<file path="src/rtl/vga_scan_timing_pkg.sv">
// Raster timing defaults and game-window constants shared by the scan timing block
// and the game/renderer side.
package vga_scan_timing_pkg;

  localparam int CNT_W = 10;

  localparam int H_ACTIVE_DEF = 640;
  localparam int H_FP_DEF     = 16;
  localparam int H_SYNC_DEF   = 96;
  localparam int H_BP_DEF     = 48;
  localparam int H_TOTAL      = H_ACTIVE_DEF + H_FP_DEF + H_SYNC_DEF + H_BP_DEF;

  localparam int V_ACTIVE_DEF = 480;
  localparam int V_FP_DEF     = 10;
  localparam int V_SYNC_DEF   = 2;
  localparam int V_BP_DEF     = 33;
  localparam int V_TOTAL      = V_ACTIVE_DEF + V_FP_DEF + V_SYNC_DEF + V_BP_DEF;

  localparam int H_VISIBLE_AREA = 224;
  localparam int V_VISIBLE_AREA = 288;

  typedef logic [CNT_W-1:0] cnt_t;

  // Width of a counter holding 0..n-1, never narrower than one bit.
  function automatic int clog2_min1(input int n);
    return (n < 2) ? 1 : $clog2(n);
  endfunction

endpackage

</file>
<file path="src/rtl/vga_scan_timing_scan_axis.sv">
// One raster axis: wrap counter, sync/active/game-window compares and the scaled
// game coordinate, all advanced by en_i.
module scan_axis
  import vga_scan_timing_pkg::*;
#(
  parameter int ACTIVE  = H_ACTIVE_DEF,
  parameter int FP      = H_FP_DEF,
  parameter int SYNC    = H_SYNC_DEF,
  parameter int BP      = H_BP_DEF,
  parameter int WIN_OFF = (H_ACTIVE_DEF - H_VISIBLE_AREA) / 2,
  parameter int WIN_LEN = H_VISIBLE_AREA,
  parameter int SCALE   = 1,
  parameter int COORD_W = clog2_min1(H_VISIBLE_AREA)
) (
  input  logic               clk,
  input  logic               rst,
  input  logic               en_i,
  output logic               wrap_o,
  output logic [CNT_W-1:0]   cnt_o,
  output logic               sync_n_o,
  output logic               active_nx_o,
  output logic               win_nx_o,
  output logic [COORD_W-1:0] coord_o
);

  localparam int TOTAL = ACTIVE + FP + SYNC + BP;
  localparam int EW    = CNT_W + 1;
  localparam int SUB_W = clog2_min1(SCALE);

  localparam logic [EW-1:0]      LAST_E    = EW'(TOTAL - 1);
  localparam logic [EW-1:0]      ACT_E     = EW'(ACTIVE);
  localparam logic [EW-1:0]      SYNC_LO   = EW'(ACTIVE + FP);
  localparam logic [EW-1:0]      SYNC_HI   = EW'(ACTIVE + FP + SYNC);
  localparam logic [EW-1:0]      WIN_LO    = EW'(WIN_OFF);
  localparam logic [EW-1:0]      WIN_HI    = EW'(WIN_OFF + WIN_LEN * SCALE);
  localparam logic [SUB_W-1:0]   SUB_MAX   = SUB_W'(SCALE - 1);
  localparam logic [COORD_W-1:0] COORD_MAX = COORD_W'(WIN_LEN - 1);

  cnt_t               cnt_q, cnt_d;
  logic [EW-1:0]      cnt_x;
  logic [SUB_W-1:0]   sub_q, sub_d;
  logic [COORD_W-1:0] coord_q, coord_d;
  logic               sync_n_q;
  logic               coord_inc;

  always_comb begin
    wrap_o = en_i && ({1'b0, cnt_q} == LAST_E);
    cnt_d  = cnt_q;
    if (wrap_o) begin
      cnt_d = '0;
    end else if (en_i) begin
      cnt_d = cnt_q + cnt_t'(1);
    end
    cnt_x       = {1'b0, cnt_d};
    active_nx_o = (cnt_x < ACT_E);
    win_nx_o    = (cnt_x >= WIN_LO) && (cnt_x < WIN_HI);

    // Coordinate steps once every SCALE positions; no divider needed.
    sub_d     = sub_q;
    coord_d   = coord_q;
    coord_inc = 1'b0;
    if (en_i) begin
      if (!win_nx_o || (cnt_x == WIN_LO)) begin
        sub_d   = '0;
        coord_d = '0;
      end else if (sub_q == SUB_MAX) begin
        sub_d     = '0;
        coord_inc = 1'b1;
        coord_d   = coord_q + COORD_W'(1);
      end else begin
        sub_d = sub_q + SUB_W'(1);
      end
    end
  end

  always_ff @(posedge clk or negedge rst) begin
    if (!rst) begin
      cnt_q    <= '0;
      sub_q    <= '0;
      coord_q  <= '0;
      sync_n_q <= 1'b1;
    end else begin
      cnt_q    <= cnt_d;
      sub_q    <= sub_d;
      coord_q  <= coord_d;
      sync_n_q <= !((cnt_x >= SYNC_LO) && (cnt_x < SYNC_HI));
    end
  end

  a_coord_sat: assert property (@(posedge clk) disable iff (!rst)
    !(coord_inc && (coord_q == COORD_MAX)));

  assign cnt_o    = cnt_q;
  assign sync_n_o = sync_n_q;
  assign coord_o  = coord_q;

endmodule

</file>
<file path="src/rtl/vga_scan_timing.sv">
// VGA raster timing plus the centred, scaled game-window coordinates and strobes.
// Every output describes the pixel held in phys_x/phys_y during the same clk.
module vga_scan_timing
  import vga_scan_timing_pkg::*;
#(
  parameter int CLK_DIV    = 4,
  parameter int H_ACTIVE   = H_ACTIVE_DEF,
  parameter int H_FP       = H_FP_DEF,
  parameter int H_SYNC     = H_SYNC_DEF,
  parameter int H_BP       = H_BP_DEF,
  parameter int V_ACTIVE   = V_ACTIVE_DEF,
  parameter int V_FP       = V_FP_DEF,
  parameter int V_SYNC     = V_SYNC_DEF,
  parameter int V_BP       = V_BP_DEF,
  parameter int GAME_W     = H_VISIBLE_AREA,
  parameter int GAME_H     = V_VISIBLE_AREA,
  parameter int GAME_SCALE = 1,
  parameter int H_OFF      = (H_ACTIVE - GAME_W * GAME_SCALE) / 2,
  parameter int V_OFF      = (V_ACTIVE - GAME_H * GAME_SCALE) / 2,
  localparam int SX_W      = clog2_min1(GAME_W),
  localparam int SY_W      = clog2_min1(GAME_H)
) (
  input  logic             clk,
  input  logic             rst,
  output logic             vga_pix_stb,
  output logic             hsync,
  output logic             vsync,
  output logic             display_enabled,
  output logic [CNT_W-1:0] phys_x,
  output logic [CNT_W-1:0] phys_y,
  output logic [SX_W-1:0]  sx,
  output logic [SY_W-1:0]  sy,
  output logic             game_pix_stb,
  output logic             frame_stb
);

  localparam int               DIV_W    = clog2_min1(CLK_DIV);
  localparam logic [DIV_W-1:0] DIV_LAST = DIV_W'(CLK_DIV - 1);

  logic [DIV_W-1:0] div_q, div_d;
  logic             div_wrap;
  logic             h_wrap, v_wrap;
  logic             h_act_nx, v_act_nx;
  logic             h_win_nx, v_win_nx;
  logic             stb_q, de_q, gstb_q, fstb_q;

  always_comb begin
    div_wrap = (div_q == DIV_LAST);
    div_d    = div_wrap ? '0 : div_q + DIV_W'(1);
  end

  scan_axis #(
    .ACTIVE (H_ACTIVE), .FP(H_FP), .SYNC(H_SYNC), .BP(H_BP),
    .WIN_OFF(H_OFF), .WIN_LEN(GAME_W), .SCALE(GAME_SCALE), .COORD_W(SX_W)
  ) u_h_axis (
    .clk        (clk),
    .rst        (rst),
    .en_i       (div_wrap),
    .wrap_o     (h_wrap),
    .cnt_o      (phys_x),
    .sync_n_o   (hsync),
    .active_nx_o(h_act_nx),
    .win_nx_o   (h_win_nx),
    .coord_o    (sx)
  );

  scan_axis #(
    .ACTIVE (V_ACTIVE), .FP(V_FP), .SYNC(V_SYNC), .BP(V_BP),
    .WIN_OFF(V_OFF), .WIN_LEN(GAME_H), .SCALE(GAME_SCALE), .COORD_W(SY_W)
  ) u_v_axis (
    .clk        (clk),
    .rst        (rst),
    .en_i       (h_wrap),
    .wrap_o     (v_wrap),
    .cnt_o      (phys_y),
    .sync_n_o   (vsync),
    .active_nx_o(v_act_nx),
    .win_nx_o   (v_win_nx),
    .coord_o    (sy)
  );

  // Strobes are registered from the next-state compares so they line up with the counters.
  always_ff @(posedge clk or negedge rst) begin
    if (!rst) begin
      div_q  <= '0;
      stb_q  <= 1'b0;
      de_q   <= 1'b0;
      gstb_q <= 1'b0;
      fstb_q <= 1'b0;
    end else begin
      div_q  <= div_d;
      stb_q  <= div_wrap;
      de_q   <= h_act_nx && v_act_nx;
      gstb_q <= div_wrap && h_win_nx && v_win_nx;
      fstb_q <= v_wrap;
    end
  end

  assign vga_pix_stb     = stb_q;
  assign display_enabled = de_q;
  assign game_pix_stb    = gstb_q;
  assign frame_stb       = fstb_q;

endmodule

</file>
<file path="config.mk">
export PLATFORM = asap7
export DESIGN_NAME = vga_scan_timing
export DESIGN_NICKNAME = d
export VERILOG_FILES = /design/src/rtl/vga_scan_timing_pkg.sv /design/src/rtl/vga_scan_timing_scan_axis.sv /design/src/rtl/vga_scan_timing.sv
export SDC_FILE = /design/constraint.sdc
export NUM_CORES = 1
export LEC_CHECK = 0
export ABC_CLOCK_PERIOD_IN_PS = 1430
export BUFFER_PORTS_ARGS = -buffer_cell BUFx2_ASAP7_75t_R
export CORE_AREA = 0.5 0.5 9.3 9.5
export CORNER = WC
export CTS_CLUSTER_SIZE = 12
export DETAILED_ROUTE_END_ITERATION = 8
export DIE_AREA = 0 0 9.8 10
export PLACE_DENSITY = 0.71
export SLEW_MARGIN = 5
export SYNTH_ARGS = -nofsm -noshare
export SYNTH_HDL_FRONTEND = slang
export SYNTH_SLANG_ARGS = --single-unit
</file>
<file path="constraint.sdc">
# times in ps, capacitances in fF
create_clock -name clk -period 1430 [get_ports clk]
set_clock_uncertainty 10 [all_clocks]
set_input_delay 357.5 -clock clk [delete_from_list [all_inputs] [get_ports clk]]
set_output_delay 357.5 -clock clk [all_outputs]
set_load 0.5 [all_outputs]
</file>
<file path="asap7_excerpts/config.mk">
# Excerpt of asap7/config.mk
# A value set with ?= is a default, which the design's own settings replace.
export DONT_USE_CELLS          = *x1p*_ASAP7* *xp*_ASAP7*
export DONT_USE_CELLS          += SDF* ICG*
export MIN_ROUTING_LAYER       ?= M2
export MIN_CLK_ROUTING_LAYER   ?= M4
export MAX_ROUTING_LAYER       ?= M7
</file>
<file path="asap7_excerpts/tech.lef">
# Excerpt of asap7/lef/asap7_tech_1x_201209.lef
LAYER M1
  TYPE ROUTING ;
  DIRECTION VERTICAL ;
  PITCH 0.036 ;
  WIDTH 0.018 ;
END M1
LAYER M2
  TYPE ROUTING ;
  DIRECTION HORIZONTAL ;
  WIDTH 0.018 ;
  PITCH 0.045 0.036 ;
END M2
LAYER M3
  TYPE ROUTING ;
  DIRECTION VERTICAL ;
  PITCH 0.036 ;
  WIDTH 0.018 ;
END M3
LAYER M4
  TYPE ROUTING ;
  DIRECTION HORIZONTAL ;
  PITCH 0.048 ;
  WIDTH 0.024 ;
END M4
LAYER M5
  TYPE ROUTING ;
  DIRECTION VERTICAL ;
  PITCH 0.048 ;
  WIDTH 0.024 ;
END M5
LAYER M6
  TYPE ROUTING ;
  DIRECTION HORIZONTAL ;
  PITCH 0.064 ;
  WIDTH 0.032 ;
END M6
LAYER M7
  TYPE ROUTING ;
  DIRECTION VERTICAL ;
  PITCH 0.064 ;
  WIDTH 0.032 ;
  TYPE ROUTING ;
  DIRECTION VERTICAL ;
END M7
# Excerpt of asap7/lef/asap7sc7p5t_28_R_1x_220121a.lef
SITE asap7sc7p5t
  CLASS CORE ;
  SIZE 0.054 BY 0.270 ;
END asap7sc7p5t
</file>
<file path="asap7_excerpts/setRC.tcl">
# Excerpt of asap7/setRC.tcl
# Resistance in kohm and capacitance in fF, per um of wire. Final timing uses extracted values instead.
set_layer_rc -layer M2 -resistance 4.62311E-02 -capacitance 1.84542E-01
set_layer_rc -layer M3 -resistance 3.63251E-02 -capacitance 1.53955E-01
set_layer_rc -layer M4 -resistance 2.03083E-02 -capacitance 1.89434E-01
set_layer_rc -layer M5 -resistance 1.93005E-02 -capacitance 1.71593E-01
set_layer_rc -layer M6 -resistance 1.18619E-02 -capacitance 1.76146E-01
set_layer_rc -layer M7 -resistance 1.25311E-02 -capacitance 1.47030E-01
set_wire_rc -signal -resistance 3.23151E-02 -capacitance 1.73323E-01
set_wire_rc -clock -resistance 5.13971E-02 -capacitance 1.44549E-01
</file>
<file path="asap7_excerpts/cells.lib">
/* Parts of the Liberty data used for synthesis and timing (excerpt, values as in the source). It
   holds, for a selection of cell families, the type with the most instances after synthesis (run
   1). Some cells of the worst setup path after synthesis (run 1) are included. Delay tables are
   given for some arcs of that path, cut to the rows and columns near its slews and loads. Where
   several tables fit an arc's edges, the slowest sets its delay; tables that set no delay on this
   path are left out. Further tables are examples, with their first few index points only. Units and
   nominal conditions, the same in each file, are given once. Other cells, attributes and tables are
   omitted. */
/* asap7/lib/NLDM/asap7sc7p5t_INVBUF_RVT_SS_nldm_220122.lib.gz */
library (asap7sc7p5t_INVBUF_RVT_SS_nldm_211120) {
  delay_model : table_lookup;
  capacitive_load_unit (1,ff);
  leakage_power_unit : "1pW";
  time_unit : "1ps";
  voltage_unit : "1V";
  input_threshold_pct_fall : 50;
  input_threshold_pct_rise : 50;
  nom_temperature : 100;
  nom_voltage : 0.63;
  output_threshold_pct_fall : 50;
  output_threshold_pct_rise : 50;
  slew_lower_threshold_pct_fall : 10;
  slew_lower_threshold_pct_rise : 10;
  slew_upper_threshold_pct_fall : 90;
  slew_upper_threshold_pct_rise : 90;
  operating_conditions (PVT_0P63V_100C) {
    process : 1;
    temperature : 100;
    voltage : 0.63;
  }
  lu_table_template (delay_template_7x7_x1) {
    variable_1 : input_net_transition;
    variable_2 : total_output_net_capacitance;
  }
  cell (BUFx3_ASAP7_75t_R) {
    area : 0.08748;
    pin (Y) {
      direction : output;
      function : "A";
      max_capacitance : 92.16;
      timing () {
        related_pin : "A";
        timing_sense : positive_unate;
        timing_type : combinational;
        cell_fall (delay_template_7x7_x1) {
          index_1 ("20, 40, 80");
          index_2 ("2.88, 5.76");
          values ( \
            "33.4763, 39.1304", \
            "40.4033, 46.0787", \
            "51.3206, 57.2445" \
          );
        }
      }
    }
    pin (A) {
      direction : input;
      capacitance : 0.587707;
      rise_capacitance : 0.587656;
      fall_capacitance : 0.587707;
    }
  }
  cell (INVx1_ASAP7_75t_R) {
    area : 0.04374;
    leakage_power () {
      value : 707.158;
    }
    pin (Y) {
      direction : output;
      function : "!A";
      max_capacitance : 46.08;
    }
    pin (A) {
      direction : input;
      capacitance : 0.578766;
      rise_capacitance : 0.578766;
      fall_capacitance : 0.578112;
    }
  }
}
/* asap7/lib/NLDM/asap7sc7p5t_SEQ_RVT_SS_nldm_220123.lib */
library (asap7sc7p5t_SEQ_RVT_SS_nldm_220123) {
  lu_table_template (delay_template_7x7) {
    variable_1 : input_net_transition;
    variable_2 : total_output_net_capacitance;
  }
  power_lut_template (passive_power_template_7x1) {
    variable_1 : input_transition_time;
  }
  cell (DFFASRHQNx1_ASAP7_75t_R) {
    area : 0.37908;
    leakage_power () {
      value : 4004.39;
    }
    pin (QN) {
      direction : output;
      function : "IQN";
      max_capacitance : 46.08;
      timing () {
        related_pin : "CLK";
        timing_sense : non_unate;
        timing_type : rising_edge;
        cell_fall (delay_template_7x7) {
          index_1 ("5, 10");
          index_2 ("1.44, 2.88, 5.76");
          values ( \
            "89.6984, 103.894, 124.444", \
            "91.5516, 105.75, 126.286" \
          );
        }
      }
    }
    pin (CLK) {
      direction : input;
      capacitance : 0.433982;
      rise_capacitance : 0.433982;
      fall_capacitance : 0.433396;
      internal_power () {
        when : "(!D * !RESETN * !SETN * !QN)";
        rise_power (passive_power_template_7x1) {
          index_1 ("5, 10, 20");
          values ( \
            "0.212268, 0.210696, 0.208206" \
          );
        }
      }
    }
    pin (D) {
      direction : input;
      capacitance : 0.527811;
      rise_capacitance : 0.527811;
      fall_capacitance : 0.521693;
    }
    pin (RESETN) {
      direction : input;
      capacitance : 0.704025;
      rise_capacitance : 0.704025;
      fall_capacitance : 0.701066;
    }
    pin (SETN) {
      direction : input;
      capacitance : 1.02641;
      rise_capacitance : 1.02641;
      fall_capacitance : 1.0259;
    }
    ff (IQN,IQNN) {
      clear : "!SETN";
      clocked_on : "CLK";
      next_state : "!D";
      preset : "!RESETN";
    }
  }
}
/* asap7/lib/NLDM/asap7sc7p5t_SIMPLE_RVT_SS_nldm_211120.lib.gz */
library (asap7sc7p5t_SIMPLE_RVT_SS_nldm_211120) {
  lu_table_template (delay_template_7x7_x1) {
    variable_1 : input_net_transition;
    variable_2 : total_output_net_capacitance;
  }
  power_lut_template (power_template_7x7_x1) {
    variable_1 : input_transition_time;
    variable_2 : total_output_net_capacitance;
  }
  cell (AND3x2_ASAP7_75t_R) {
    area : 0.10206;
    pin (Y) {
      direction : output;
      function : "(A * B * C)";
      max_capacitance : 92.16;
      timing () {
        related_pin : "A";
        timing_sense : positive_unate;
        timing_type : combinational;
        cell_rise (delay_template_7x7_x1) {
          index_1 ("5, 10, 20");
          index_2 ("1.44, 2.88");
          values ( \
            "39.347, 45.9631", \
            "40.6604, 47.2846", \
            "43.343, 49.9639" \
          );
        }
      }
    }
    pin (A) {
      direction : input;
      capacitance : 0.548068;
      rise_capacitance : 0.547896;
      fall_capacitance : 0.548068;
    }
    pin (B) {
      direction : input;
      capacitance : 0.509482;
      rise_capacitance : 0.509482;
      fall_capacitance : 0.499963;
    }
    pin (C) {
      direction : input;
      capacitance : 0.542222;
      rise_capacitance : 0.542222;
      fall_capacitance : 0.531635;
    }
  }
  cell (OR3x1_ASAP7_75t_R) {
    area : 0.08748;
    pin (Y) {
      direction : output;
      function : "(A) + (B) + (C)";
      max_capacitance : 46.08;
      timing () {
        related_pin : "C";
        timing_sense : positive_unate;
        timing_type : combinational;
        cell_fall (delay_template_7x7_x1) {
          index_1 ("20, 40, 80, 160");
          index_2 ("1.44, 2.88, 5.76");
          values ( \
            "51.8108, 60.8392, 76.32", \
            "55.4759, 64.4735, 79.9924", \
            "61.5917, 70.8082, 86.4769", \
            "70.0792, 79.7669, 95.8531" \
          );
        }
      }
    }
    pin (A) {
      direction : input;
      capacitance : 0.549179;
      rise_capacitance : 0.549179;
      fall_capacitance : 0.548439;
    }
    pin (B) {
      direction : input;
      capacitance : 0.510903;
      rise_capacitance : 0.504309;
      fall_capacitance : 0.510903;
    }
    pin (C) {
      direction : input;
      capacitance : 0.511424;
      rise_capacitance : 0.50249;
      fall_capacitance : 0.511424;
    }
  }
  cell (OR5x1_ASAP7_75t_R) {
    area : 0.11664;
    pin (Y) {
      direction : output;
      function : "(A) + (B) + (C) + (D) + (E)";
      max_capacitance : 46.08;
      timing () {
        related_pin : "E";
        timing_sense : positive_unate;
        timing_type : combinational;
        cell_fall (delay_template_7x7_x1) {
          index_1 ("40, 80, 160");
          index_2 ("0.72, 1.44");
          values ( \
            "76.7967, 83.8743", \
            "81.9727, 89.0235", \
            "88.1221, 95.5176" \
          );
        }
      }
    }
    pin (A) {
      direction : input;
      capacitance : 0.483058;
      rise_capacitance : 0.483058;
      fall_capacitance : 0.480976;
    }
    pin (B) {
      direction : input;
      capacitance : 0.434739;
      rise_capacitance : 0.428503;
      fall_capacitance : 0.434739;
    }
    pin (C) {
      direction : input;
      capacitance : 0.433194;
      rise_capacitance : 0.425076;
      fall_capacitance : 0.433194;
    }
    pin (D) {
      direction : input;
      capacitance : 0.434474;
      rise_capacitance : 0.424912;
      fall_capacitance : 0.434474;
    }
    pin (E) {
      direction : input;
      capacitance : 0.47167;
      rise_capacitance : 0.461119;
      fall_capacitance : 0.47167;
    }
  }
  cell (XNOR2x2_ASAP7_75t_R) {
    area : 0.16038;
    leakage_power () {
      value : 3279.96;
    }
    pin (Y) {
      direction : output;
      function : "(A * B) + (!A * !B)";
      max_capacitance : 92.16;
      timing () {
        related_pin : "B";
        timing_sense : negative_unate;
        timing_type : combinational;
        when : "!A";
        cell_rise (delay_template_7x7_x1) {
          index_1 ("10, 20, 40, 80");
          index_2 ("1.44, 2.88, 5.76");
          values ( \
            "43.8185, 49.056, 58.6787", \
            "46.7809, 52.0103, 61.6559", \
            "52.4053, 57.6436, 67.4198", \
            "60.2124, 65.4359, 75.0696" \
          );
        }
      }
      internal_power () {
        related_pin : "B";
        when : "!A";
        rise_power (power_template_7x7_x1) {
          index_1 ("5, 10");
          index_2 ("1.44, 2.88");
          values ( \
            "0.379542, 0.384957", \
            "0.376069, 0.38137" \
          );
        }
      }
    }
    pin (A) {
      direction : input;
      capacitance : 0.902191;
      rise_capacitance : 0.901377;
      fall_capacitance : 0.902191;
    }
    pin (B) {
      direction : input;
      capacitance : 0.858791;
      rise_capacitance : 0.858791;
      fall_capacitance : 0.773648;
    }
  }
}
</file>
[After elaboration in Yosys (flattened, before gate mapping)]
Index checks and enable logic that the tools add are counted.
Word-level totals
  register bits: 47
Cells by class
  equal/unequal tests: 7
  order comparisons: 10
  reduce and logical (&&, ||, !) cells: 17
  add/sub/neg operators: 7
  multiplexer cells: 13
Operators by type and width (count)
  10-bit by 9-bit less-than comparator with 1-bit output, second input constant: 4
  10-bit two-way mux: 4
  10-bit by 1-bit adder with 10-bit output, second input constant: 2
  10-bit equality test, second input constant: 2
  10-bit less-than comparator, second input constant: 2
  9-bit two-way mux: 2
  8-bit two-way mux: 2
  10-bit by 7-bit equality test with 1-bit output, second input constant: 1
  10-bit by 8-bit equality test with 1-bit output, second input constant: 1
  10-bit greater-or-equal comparator, second input constant: 1
  10-bit by 7-bit greater-or-equal comparator with 1-bit output, second input constant: 1
  10-bit by 8-bit greater-or-equal comparator with 1-bit output, second input constant: 1
  10-bit by 9-bit greater-or-equal comparator with 1-bit output, second input constant: 1
  9-bit by 1-bit adder with 9-bit output, second input constant: 1
  1-bit logical AND: 9
  8-bit by 1-bit adder with 8-bit output, second input constant: 1
  1-bit zero test: 4
  1-bit two-way mux: 4
  2-bit != test, second input constant: 2
  2-bit AND reduction: 2
  1-bit adder, second input constant: 2
  2-bit by 1-bit adder with 2-bit output, second input constant: 1
  2-bit equality test, second input constant: 1
  1-bit logical OR: 2
  2-bit two-way mux: 1

[Depth between registers and ports, before layout]
Gate-level depths: netlist (run 1).
  depth after elaboration: 10
  gate-level depth with buffers: 10

[Modules after synthesis]
A second synthesis (run 1) with hierarchy kept.
Second synthesis, totals
  cells, all modules: 266
  area, all modules: 38.302 µm²
Modules (own cells, without submodules)
  scan_axis (u_h_axis): cells each 131, area each 18.269 µm², instances 1
  scan_axis (u_v_axis): cells each 120, area each 17.044 µm², instances 1
  vga_scan_timing: cells each 15, area each 2.989 µm², instances 1

[Least setup slack after synthesis (run 1)]
OpenSTA, ideal clock, no wires.
  path kind: reg2reg
  start: register div_q[0]
  end: register u_v_axis.coord_q[8] (netlist: u_v_axis.coord_o[8])
  library setup time: 35.0 ps
  data arrival time: 588.3 ps
  stages on the path, launching flop included: 9
  clock period less this slack: 633.2 ps
  setup slack: 796.8 ps
  cell sequence: DFFASRHQNx1 -> OR5x1 -> BUFx3 -> OR3x1 -> OR5x1 -> OR3x1 -> OR4x1 -> XNOR2x2 -> AND3x2
On the way
  cells in the longest elaborated chain, start to end: 10
  elaborated cells on any way between the ends: 14
  those cells by class: order compare: 2; eq/ne: 3; mux: 3; reduce/logical: 6
Ends and longest elaborated chain
  start: declaration: line vga_scan_timing.sv:40  | logic [DIV_W-1:0] div_q, div_d;
  start signal: assignment: line vga_scan_timing.sv:91  | div_q <= div_d;
  2-bit equality test (*): line vga_scan_timing.sv:48  | div_wrap = (div_q == DIV_LAST);
  1-bit logical AND (*): line vga_scan_timing_scan_axis.sv:47  | wrap_o = en_i && ({1'b0, cnt_q} == LAST_E);
  10-bit two-way mux or 1-bit logical AND (tied branches): line vga_scan_timing_scan_axis.sv:51, vga_scan_timing_scan_axis.sv:47
  10-bit two-way mux: line vga_scan_timing_scan_axis.sv:49  | if (wrap_o) begin
  10-bit by 7-bit greater-or-equal comparator with 1-bit output or 10-bit by 9-bit less-than comparator with 1-bit output (tied branches): line vga_scan_timing_scan_axis.sv:56  | win_nx_o = (cnt_x >= WIN_LO) && (cnt_x < WIN_HI);
  1-bit logical AND: line vga_scan_timing_scan_axis.sv:56
  1-bit zero test: line vga_scan_timing_scan_axis.sv:63  | if (!win_nx_o || (cnt_x == WIN_LO)) begin
  1-bit logical OR: line vga_scan_timing_scan_axis.sv:63
  2-bit != test (no line)
  2-bit AND reduction (no line)
  end signal: assignment: line vga_scan_timing_scan_axis.sv:85  | coord_q <= coord_d;
  end: declaration: line vga_scan_timing_scan_axis.sv:42  | logic [COORD_W-1:0] coord_q, coord_d;
Mark *: on every way between the ends. The rest lies on a longest branch, timed or not.
A chain may end at the register's enable or synchronous reset.

[Worst setup path after layout (run 1)]
  start: register u_h_axis.cnt_q[5] (netlist: u_h_axis.cnt_o[5])
  end: output phys_x[5]
RTL lines
  start: declaration: line vga_scan_timing_scan_axis.sv:39  | cnt_t cnt_q, cnt_d;
  start signal: assignment: line vga_scan_timing_scan_axis.sv:83  | cnt_q <= cnt_d;
  end: declaration: line vga_scan_timing.sv:29  | output logic [CNT_W-1:0] phys_x,
No word-level cell between the ends.

[Use of the excerpt's cells after synthesis (run 1)]
Instances and area
  INVx1: count 46, total area 2.012 µm²
  DFFASRHQNx1: count 45, total area 17.059 µm²
  XNOR2x2: count 19, total area 3.047 µm²
  OR3x1: count 18, total area 1.575 µm²
  OR5x1: count 9, total area 1.050 µm²
  BUFx3: count 5, total area 0.437 µm²
  AND3x2: count 4, total area 0.408 µm²
  other types (26): count 110, total area 11.460 µm²
  all cells: count 256, total area 37.048 µm²

[Slew, load and delay along the worst setup path after synthesis (run 1)]
OpenSTA, ideal clock, no wires.
Launch
  path kind: reg2reg
  launch clock arrival: 0.0 ps
Arcs
  DFFASRHQNx1: pins CLK to QN, edge in and out rise to fall, input transition 0.0 ps, load capacitance 3.40 fF, arc delay 105.7 ps, arrival at the output 105.7 ps
  OR5x1: pins E to Y, edge in and out fall to fall, input transition 64.9 ps, load capacitance 0.59 fF, arc delay 78.7 ps, arrival at the output 184.4 ps
  BUFx3: pins A to Y, edge in and out fall to fall, input transition 25.0 ps, load capacitance 5.31 fF, arc delay 40.0 ps, arrival at the output 224.4 ps
  OR3x1: pins C to Y, edge in and out fall to fall, input transition 25.1 ps, load capacitance 1.51 fF, arc delay 53.2 ps, arrival at the output 277.6 ps
  OR5x1: pins D to Y, edge in and out fall to fall, input transition 26.9 ps, load capacitance 2.71 fF, arc delay 90.7 ps, arrival at the output 368.3 ps
  OR3x1: pins C to Y, edge in and out fall to fall, input transition 47.3 ps, load capacitance 3.23 fF, arc delay 67.5 ps, arrival at the output 435.9 ps
  OR4x1: pins D to Y, edge in and out fall to fall, input transition 43.7 ps, load capacitance 1.33 fF, arc delay 68.7 ps, arrival at the output 504.6 ps
  XNOR2x2: pins B to Y, edge in and out fall to rise, input transition 29.4 ps, load capacitance 0.55 fF, arc delay 46.2 ps, arrival at the output 550.8 ps
  AND3x2: pins A to Y, edge in and out rise to rise, input transition 13.8 ps, load capacitance 0.53 fF, arc delay 37.5 ps, arrival at the output 588.3 ps
At the end point
  data arrival time: 588.3 ps
  required time: 1385.0 ps
  setup slack: 796.8 ps

==> metrics.md, run 1 <==
| Metric | Value |
|---|---|
| Max IR drop VDD | 0.371 mV |
| Nets@finish | 345 |
| CTS tree | done |
| Outcome | finished, final reports clean |
| Gpl congestion | 0.559 |
| Critical Path Source Type | register |
| Leakage | 505 nW |
| FP Rows | 33 |
| Reg2reg end | u_v_axis.coord_o[8] |
| Placeable Area | 77.9 um2 |
| Root Driver | BUFx2 |
| Gr usage total | 8.58% |
| Share of flip-flops with an asynchronous set or reset | 100% |
| Dominant cell by count in the synthesized netlist | INVx1 |
| Fraction of layout cells with a size suffix above 1 | 32.0% |
| Worst hold path type | reg -> reg |
| Syn avg cell area | 0.145 um2 |
| Sink of the worst hold path | div_q[0] |
| First-pass GRT wire length | 1090 um |
| Area after DPL | 43.3 um2 |
| PortBufs | 44 |
| Share of the synthesized area in the top cell type | 46.0% |
| Die ar. | 98.0 um2 |
| Critical Path AT | 342 ps |
| Biggest area consumer among synthesized cells | DFFASRHQNx1 |
| Clk Latency, worst-skew pair | 86 ps |
| Clock sinks | 45 |
| Clock tree buffer depth | 2 |
| N_diodes | 0 |
| Largest cells by area after synthesis | DFFASRHQNx1, XNOR2x2, INVx1, OR3x1, NAND2x1 |
| Post-CTS Setup Bufs | 0 |
| R2r startpoint | div_q[0] |
| CTS Buf Count | 5 |
| Final Cell Area | 44.2 um2 |
| Core Util, Final | 56.7% |
| DRC | 0 |
| Post-CTS resize count | 0 |
| Syn-to-layout area delta | 19.2% |
| Via count | 2,627 |
| Most used flip-flop cell after synthesis | DFFASRHQNx1 |
| CP Max Fanout | 9 |
| Total power | 0.0000333 W |
| H-tree levels | 2 |
| Sequential fraction of the synthesis area | 46.0% |
| Vias in the first global route | 2,430 |
| Max-Cap Viols | 0 |
| Die width | 9.80 um |
| Min-delay src | div_q[0] |
| Power Dens Cells | 755 nW/um2 |
| Antenna viol nets, final | 0 |
| Synthesis-stage register bit count | 45 |
| Cells on worst reg2reg path | 7 |
| Final Cycle Share | 49.6% |
| Setup CP Type | reg -> out |
| Setup Viol. Count Final | 0 |
| Fin. Hold Viols | 0 |
| Clock transition at the registers of the reported paths | 73 ps |
| DP HPWL | 506 um |
| Worst Path Required | 1063 ps |
| DR WL/cell | 1.59 um |
| Filler cells | 465 |
| First DRT Iteration DRCs | 87 |
| Max Clk Rate | 1410 MHz |
| Min-Delay Path Depth | 0 |
| Via density | 6.41 |
| Synth cell count leaders | INVx1, DFFASRHQNx1, XNOR2x2 |
| Min cycle time layout | 709 ps |
| I/O pin count | 45 |
| Setup TNS Final | 0 ps |
| Relative slew margins | 39.5% |
| # hold bufs at CTS | 0 |
| Synthesized instance count | 256 |
| Minimum setup slack among reg-to-reg paths | 754 ps |
| Netlist cell types | 33 |
| Area of the multi-input gates | 17.0 um2 |
| Largest net degree at the start of global routing | 29 |
| Die Span Y | 10 um |
| First drt pass iteration count | 2 |
| Endpoint type of the worst setup path | output port |
| Hold_ws | 81.9 ps |
| Synthesis Warnings | 1 |
| Mapped Area | 37.0 um2 |
| RSZ-0062 raised after global routing | no |
| Starting Density | 47.5% |
| Total routed wirelength | 653 um |
| Reg area | 17.1 um2 |
| Worst slew pin tran | 194 ps |
| Final max-slew violation count | 0 |
| Gr ovfl total | 0 |
==> stage by stage <==
step | std cells | setup slack [ps]
2_1_floorplan | 300 | 797
3_3_place_gp | 402 | 776
3_5_place_dp | 402 | 769
4_1_cts | 410 | 720
5_1_grt | 410 | 706
6_report | 410 | 721
==> flip-flops by register name (all words and copies together), names as in the netlist <==
signal and count:
display_enabled 1, div_q 2, frame_stb 1, game_pix_stb 1, u_h_axis.cnt_o 10, u_h_axis.coord_o 8
u_h_axis.sync_n_o 1, u_v_axis.cnt_o 10, u_v_axis.coord_o 9, u_v_axis.sync_n_o 1, vga_pix_stb 1
==> metal layers <==
layer	global-route usage, %	vias up	routed length (um)
M1	-	985	-
M2	20.1	1454	256
M3	17.1	158	318
M4	2.64	30	58
M5	2.18	0	19
M6	0	0	0
M7	0	-	0
==> cells in the final DEF (no fill, tap or decap), types with 2 or more instances in the layout <==
cell type	instances
AOI21x1	3
XNOR2x2	19
OA21x2	4
INVx1	46
AND3x2	4
NAND2x1	16
BUFx2	50
NAND3x1	2
OR5x1	9
OR4x1	9
TIEHIx1	45
AND4x1	3
DFFASRHQNx1	45
OR3x1	18
AND2x2	9
AND3x1	10
OAI21x1	5
NOR3x1	4
OA211x2	3
NOR2x1	8
OR2x2	8
AO31x2	2
AO21x1	4
AND5x1	4
AND4x2	5
==> area by class of cell <==
cell class / instances / share of cell area [%]
Clock buffer: 5 / 0.825
Clock inverter: 3 / 1.16
Inverter: 47 / 4.69
Multi-Input combinational cell: 154 / 38.5
Sequential cell: 45 / 38.6
Tap cell: 66 / 4.36
Tie cell: 45 / 4.46
Timing Repair Buffer: 45 / 7.43
==> kinds of logic after synthesis <==
| family | share of synthesized area, % |
|---|---|
| xor gates and xnor gates | 8.66 |
| other | 0.118 |
| buffers and inverters | 7.95 |
| AOI/OAI and AO/OA | 7.95 |
| DFF | 46.0 |
| and+or+nand+nor | 29.3 |
==> worst max-delay path, cell delays in order (launching register included) <==
cell and delay, ps:
DFFASRHQNx1 153, INVx2 58, BUFx2 43
==> worst max-delay path by stage <==
stage          cells after the start             endpoint  slack, ps         startpoint
2_1_floorplan                      8  u_v_axis.coord_o[8]        797           div_q[0]
3_3_place_gp                       7  u_v_axis.coord_o[8]        776           div_q[0]
3_5_place_dp                       7  u_v_axis.coord_o[8]        769           div_q[0]
4_1_cts                            2            phys_x[5]        720  u_h_axis.cnt_o[5]
5_1_grt                            2            phys_x[5]        706  u_h_axis.cnt_o[5]
6_report                           2            phys_x[5]        721  u_h_axis.cnt_o[5]
==> where the power goes <==
group	switching (W)	leakage, nW	internal [W]
clock network	0.0000107	9.79	0.00000406
registers	0	88.5	0.0000168
logic	0.00000122	407	0.0000000584
total	0.0000119	505	0.0000210
Power figures use the tool's default switching activity.
==> inputs of run 2 (changes only) <==
--- a/config.mk
+++ b/config.mk
@@ -5,14 +5,15 @@
 export SDC_FILE = /design/constraint.sdc
 export NUM_CORES = 1
 export LEC_CHECK = 0
-export ABC_CLOCK_PERIOD_IN_PS = 1430
+export ABC_AREA = 1
+export ABC_CLOCK_PERIOD_IN_PS = 592
 export BUFFER_PORTS_ARGS = -buffer_cell BUFx2_ASAP7_75t_R
-export CORE_AREA = 0.5 0.5 9.3 9.5
+export CORE_AREA = 0.5 0.5 9.8 10
 export CORNER = WC
 export CTS_CLUSTER_SIZE = 12
 export DETAILED_ROUTE_END_ITERATION = 8
-export DIE_AREA = 0 0 9.8 10
-export PLACE_DENSITY = 0.71
+export DIE_AREA = 0 0 10.3 10.5
+export PLACE_DENSITY = 0.73
 export SLEW_MARGIN = 5
 export SYNTH_ARGS = -nofsm -noshare
 export SYNTH_HDL_FRONTEND = slang
==> constraint.sdc (replaced) <==
# times in ps, capacitances in fF
create_clock -name clk -period 592 [get_ports clk]
set_clock_uncertainty 10 [all_clocks]
set_input_delay 148 -clock clk [delete_from_list [all_inputs] [get_ports clk]]
set_output_delay 148 -clock clk [all_outputs]
set_load 0.5 [all_outputs]
==> run 2 against run 1 <==
Sequential cell count unchanged. Highest routed layer unchanged. Register-to-register slack worse by 730 ps. Power up 140%. Utilization up 0.43 points. First-iteration DRC count down 45%. Die area up 10%. Sequential power up 140%. Critical endpoint is now u_v_axis.coord_o[8]. Critical path type is now reg -> reg.
==> metrics.md, run 2 <==
| Metric | Value |
|---|---|
| Via count | 2,604 (-0.88%) |
| CP bufs+invs | 3 (+1) |
| CP peak stage delay | 131 ps (-22 ps) |
| Dominant cell by count in the synthesized netlist | INVx1 |
| Die Span Y | 10.5 um (+5.0%) |
| Clock tree buffer depth | 2 (unchanged) |
| Worst slew pin tran | 167 ps (-26.7 ps) |
| Filler cells | 487 (+4.7%) |
| Post-CTS Setup Bufs | 0 (unchanged) |
| First drt pass iteration count | 4 (+2) |
| Crit-path cells | AND2x2 -> NAND3x1 -> NOR2x1 -> BUFx3 -> NAND3x1 -> NAND2x1 -> NAND2x1 -> INVx1 -> NAND3x1 -> AOI21x1 -> BUFx6f -> AOI21x1 |
| Mapped Area | 41.5 um2 (+12%) |
| R2r startpoint | u_h_axis.cnt_o[7] |
| Fin. Hold Viols | 0 (unchanged) |
| Core Util, Final | 57.1% (+0.43 points) |
| CP dominant cell by count | NAND3x1 |
| Gr usage total | 8.00% (-0.58 points) |
| Largest cells by area after synthesis | DFFASRHQNx1, XOR2x2, NOR2x1, NAND2x1, INVx1 |
| Vias in the first global route | 2,531 (+4.2%) |
| Setup Viol. Count Final | 0 (unchanged) |
| N_diodes | 0 (unchanged) |
| Most frequent cells in the layout | INVx1, BUFx2, DFFASRHQNx1, TIEHIx1, NOR2x1 |
| Power Dens Cells | 1590 nW/um2 (+110%) |
| Netlist cell types | 26 (-21%) |
| Critical Path AT | 612 ps (+271 ps) |
| Critical Path Source Type | register |
| Final Cycle Share | 95.8% |
| Endpoint type of the worst setup path | register |
| Max IR drop VDD | 1.10 mV (+200%) |
| Clock transition at the registers of the reported paths | 63 ps (-10 ps) |
| Share of the synthesized area in the top cell type | 41.1% (-4.9 points) |
| Routed length on M2 | 271 um (+5.9%) |
| FP Rows | 35 (+6.1%) |
| Final setup margin | 25.0 ps (-696 ps) |
| CTS tree | done |
| Die width | 10.3 um (+5.1%) |
| Via density | 5.53 (-14%) |
| Reg2reg end | u_v_axis.coord_o[8] |
| Biggest area consumer among synthesized cells | DFFASRHQNx1 |
| # hold bufs at CTS | 0 (unchanged) |
| CP Max Fanout | 10 (+1) |
| Starting Density | 47.6% (about the same) |
| Syn-to-layout area delta | 20.1% |
| Gpl congestion | 0.559 (about the same) |
| Cells on worst reg2reg path | 12 (+5) |
| Gr ovfl total | 0 (unchanged) |
| Synthesis-stage register bit count | 45 (unchanged) |
| Die ar. | 108 um2 (+10%) |
| Wire length on M4 | 37 um (-36%) |
| First-pass GRT wire length | 1130 um (+3.0%) |
| Clk Latency, worst-skew pair | 83 ps (-3 ps) |
| PortBufs | 44 (unchanged) |
| Syn avg cell area | 0.139 um2 (-4.1%) |
| Synth cell count leaders | INVx1, DFFASRHQNx1, NOR2x1 |
| Synthesized instance count | 299 (+17%) |
| M3 WL | 335 um (+5.3%) |
| Share of flip-flops with an asynchronous set or reset | 100% (unchanged) |
| CTS Buf Count | 5 (unchanged) |
| Total routed wirelength | 661 um (+1.2%) |
| Top Family by Delay on Critical Path | simple AND/OR/NAND/NOR gates |
| Outcome | finished, final reports clean |
| Fraction of layout cells with a size suffix above 1 | 26.7% (-5.3 points) |
| Nets@finish | 403 (+17%) |
| Worst Path Required | 637 ps (-425 ps) |
| Max-Cap Viols | 0 (unchanged) |
| DP HPWL | 531 um (+4.9%) |
| Setup TNS Final | 0 ps (unchanged) |
| Post-CTS resize count | 0 (unchanged) |
| I/O pin count | 45 (unchanged) |
| Setup CP Type | reg -> reg |
| Largest net degree at the start of global routing | 26 (-10%) |
| Final max-slew violation count | 0 (unchanged) |
| Slowest stage cell on the critical path | DFFASRHQNx1 |
| Leakage | 569 nW (+13%) |
| Antenna viol nets, final | 0 (unchanged) |
| First DRT Iteration DRCs | 48 (-45%) |
| Sequential fraction of the synthesis area | 41.1% (-4.9 points) |
| DRC | 0 (unchanged) |
| Most used flip-flop cell after synthesis | DFFASRHQNx1 |
| Max Clk Rate | 1760 MHz |
| Setup Slack @ Placement | 12.1 ps (-757 ps) |
| Total power | 0.0000794 W (+140%) |
| H-tree levels | 2 (unchanged) |
| Hold_ws | 68.3 ps (-13.6 ps) |
| DR WL/cell | 1.40 um (-12%) |
| Minimum setup slack among reg-to-reg paths | 25 ps (-729 ps) |
| Clock sinks | 45 (unchanged) |
| Placeable Area | 87.3 um2 (+12%) |
| Min cycle time layout | 567 ps |
| Synthesis Warnings | 1 (unchanged) |
| Root Driver | BUFx2 |
| Worst hold path type | in -> async |
| Relative slew margins | 47.8% (+8.3 points) |
## run 2: kinds of logic (layout without fill, tap and decap cells)
logic type      after synthesis  after routing  synth area share (%)
xor+xnor                     24             24                  9.28
buf+inv                      69            127                  8.05
other cells                   1             45                 0.105
simple gates                125            125                  31.7
flops                        45             45                  41.1
compound gates               35             35                  9.73
## run 2: final cells by class
cell class	instances	area (um2)	area share (%)
Multi-Input combinational cell	184	21.1	42.2
Sequential cell	45	17.1	34.2
Clock buffer	6	0.569	1.14
Tie cell	45	1.97	3.95
Clock inverter	1	0.0729	0.146
Inverter	63	2.81	5.65
Tap cell	70	2.04	4.10
Timing Repair Buffer	57	4.26	8.54
## run 2: worst max-delay path by stage
| stage | from | to | slack (ps) | depth (start not counted) |
|---|---|---|---|---|
| after CTS | u_h_axis.cnt_o[1] | u_v_axis.coord_o[4] | 7 | 11 |
| after floorplan | div_q[0] | u_v_axis.coord_o[8] | 29 | 11 |
| after detailed placement | u_h_axis.cnt_o[7] | u_v_axis.coord_o[8] | 12 | 11 |
| after global routing | u_h_axis.cnt_o[7] | u_v_axis.coord_o[8] | -1 | 12 |
| final | u_h_axis.cnt_o[7] | u_v_axis.coord_o[8] | 25 | 12 |
| after global placement | div_q[0] | u_v_axis.coord_o[8] | 23 | 10 |
## run 2: power by group
part	switching [W]	leakage [nW]	internal (W)	total, W
Combinational	0.00000294	470	0.000000176	0.00000358
Clock	0.0000220	10.0	0.0000130	0.0000350
Sequential	0	88.5	0.0000407	0.0000408
## run 2: per-layer routing
| layer | global-route usage (%) | up-vias | part of all wire [%] |
|---|---|---|---|
| M5 | 1.98 | 0 | 2.4 |
| M3 | 16.1 | 91 | 51 |
| M1 | - | 1065 | - |
| M6 | 0 | 0 | 0 |
| M4 | 2.35 | 29 | 5.6 |
| M7 | 0 | - | 0 |
| M2 | 18.6 | 1419 | 41 |
## run 2: through the flow
step | area, um2 | instances
after detailed placement | 48.8 | 460
after global routing | 49.8 | 471
after floorplan | 43.4 | 343
after CTS | 49.5 | 467
final | 49.8 | 471
after global placement | 48.8 | 460
==> inputs of run 3 (changes only) <==
--- a/config.mk
+++ b/config.mk
@@ -13,7 +13,7 @@
 export CTS_CLUSTER_SIZE = 12
 export DETAILED_ROUTE_END_ITERATION = 8
 export DIE_AREA = 0 0 10.3 10.5
-export PLACE_DENSITY = 0.73
+export PLACE_DENSITY = 0.79
 export SLEW_MARGIN = 5
 export SYNTH_ARGS = -nofsm -noshare
 export SYNTH_HDL_FRONTEND = slang
==> run 3 against run 2 <==
Design area increased by 1.1%. Clock-buffer cell count up 2. Sequential power hardly changed. Sequential share of layout area decreased by 0.36 points. Combinational power increased by 3%. Register-to-register slack got worse by 5 ps. Global-route usage increased by 0.23 points. Via count increased by 3.7%. Non-clock buffer count up 2. Clock power is 18% higher. Setup slack got worse by 5.0 ps. Critical path type unchanged. Critical endpoint unchanged. Largest cell class unchanged. Largest power group is now clock. Highest routed layer unchanged.
==> metrics.md, run 3 (synthesized netlist as in run 2, its figures left out) <==
| Metric | Value |
|---|---|
| Clock sinks | 45 (unchanged) |
| Vias in the first global route | 2,648 (+4.6%) |
| Clock transition at the registers of the reported paths | 63 ps (about the same) |
| Gpl congestion | 0.544 (-2.7%) |
| Endpoint type of the worst setup path | register |
| Max IR drop VDD | 0.812 mV (-27%) |
| FP Rows | 35 (unchanged) |
| DRC | 0 (unchanged) |
| Syn-to-layout area delta | 21.4% |
| Wire length on M4 | 57 um (+54%) |
| Total routed wirelength | 688 um (+4.1%) |
| First-pass GRT wire length | 1170 um (+3.5%) |
| Root Driver | BUFx2 |
| Gr usage total | 8.23% (+0.23 points) |
| Outcome | finished, final reports clean |
| R2r startpoint | u_h_axis.cnt_o[7] |
| Final max-slew violation count | 0 (unchanged) |
| Gr ovfl total | 0 (unchanged) |
| First DRT Iteration DRCs | 27 (-44%) |
| Die width | 10.3 um (unchanged) |
| M3 WL | 363 um (+8.4%) |
| Starting Density | 47.6% (unchanged) |
| Max-Cap Viols | 0 (unchanged) |
| DR WL/cell | 1.45 um (+3.4%) |
| # hold bufs at CTS | 0 (unchanged) |
| Min cycle time layout | 572 ps (+4.97 ps) |
| Clk Latency, worst-skew pair | 83 ps (about the same) |
| DP HPWL | 547 um (+3.0%) |
| Critical Path AT | 618 ps (+6 ps) |
| Final Cell Area | 50.4 um2 (+1.1%) |
| Fraction of layout cells with a size suffix above 1 | 27.5% (+0.79 points) |
| Power Dens Cells | 1700 nW/um2 (+7.0%) |
| CTS Buf Count | 5 (unchanged) |
| Worst Path Required | 638 ps (about the same) |
| Fin. Hold Viols | 0 (unchanged) |
| RSZ-0062 raised after global routing | no |
| Min-delay src | div_q[0] |
| Die Span Y | 10.5 um (unchanged) |
| Clock tree buffer depth | 2 (unchanged) |
| Setup Viol. Count Final | 0 (unchanged) |
| Setup CP Type | reg -> reg |
| Setup TNS Final | 0 ps (unchanged) |
| Antenna viol nets, final | 0 (unchanged) |
| Min-Delay Path Depth | 0 |
| Nets@finish | 405 (+0.50%) |
| Area after DPL | 48.9 um2 (about the same) |
| Most frequent cells in the layout | BUFx2, INVx1, DFFASRHQNx1, TIEHIx1, NOR2x1 |
| H-tree levels | 2 (unchanged) |
| First drt pass iteration count | 2 (-2) |
| Leakage | 578 nW (+1.5%) |
| CP Max Fanout | 15 (+5) |
| Routed length on M2 | 248 um (-8.5%) |
| Placeable Area | 87.3 um2 (unchanged) |
| Worst slew pin tran | 199 ps (+31.9 ps) |
| Highest metal used | M5 |
| Most common cell after layout, fill and taps aside | BUFx2 |
| Critical Path Source Type | register |
| I/O pin count | 45 (unchanged) |
| Largest net degree at the start of global routing | 29 (+12%) |
| Final Cycle Share | 96.6% (+0.84 points) |
| Via count | 2,700 (+3.7%) |
| Die ar. | 108 um2 (unchanged) |
| CTS tree | done |
| Crit. Startpoint | u_h_axis.cnt_o[7] |
| Max Clk Rate | 1750 MHz (-0.87%) |
| Via density | 5.70 (+3.0%) |
| Worst hold path type | reg -> reg |
| PortBufs | 44 (unchanged) |
| N_diodes | 0 (unchanged) |
| Cells on worst reg2reg path | 12 (unchanged) |
| Relative slew margins | 37.9% (-10 points) |
run 3: through the flow:
step                setup slack, ps  hold slack, ps  power (W)  utilization (%)  instances
global route                0.00971            75.5  0.0000885             57.7        474
detailed placement             7.30            78.5  0.0000458             56.0        460
CTS                            13.7            76.7  0.0000865             57.1        469
floorplan                      28.7            75.0  0.0000441                -        343
finish                         20.0            71.8  0.0000858             57.7        474
global placement               10.4            77.5  0.0000458             56.0        460
run 3: critical path, cell delays in order, from the launching register on:
cell and delay [ps]:
DFFASRHQNx1 130, AND2x2 51, NAND3x1 33, NOR2x1 23
BUFx3 59, NAND3x1 46, NAND2x1 26, NAND2x1 32
INVx1 22, NAND3x1 26, AOI21x1 23, BUFx6f 37
AOI21x1 21
run 3: worst paths after layout:
check                                 endpoint  slack, ps
setup / recovery           u_v_axis.coord_o[8]         20
hold / removal                        div_q[0]         72
setup reg to reg           u_v_axis.coord_o[8]         20
hold reg to reg                       div_q[0]         72
max in group asynchronous    u_v_axis.cnt_o[0]        346
min in group asynchronous  u_h_axis.coord_o[2]         79
run 3: where the power goes:
part           internal (W)   total [W]  leakage [nW]  switching (W)
Combinational   0.000000229  0.00000369           475     0.00000298
Sequential        0.0000407   0.0000408          88.5              0
Clock             0.0000192   0.0000413          14.1      0.0000222
Total             0.0000601   0.0000858           578      0.0000252
run 3: repair_timing:
action                                  CTS  global route
resized for setup                         0             1
pin swaps                                 1             1
endpoints found under the setup margin    1            14
setup buffers                             1             5
run 3: layer usage:
metal,vias up,track usage [%]
M1,1069,-
M2,1456,17.6
M3,145,18.1
M4,30,2.35
M5,0,1.79
M6,0,0
M7,-,0
run 3: layout make-up:
class	instances	area (um2)
Inverter	63	2.81
Fill cell	484	36.9
Sequential cell	45	17.1
Tap cell	70	2.04
Multi-Input combinational cell	184	21.2
Clock buffer	8	0.846
Tie cell	45	1.97
Timing Repair Buffer	59	4.45
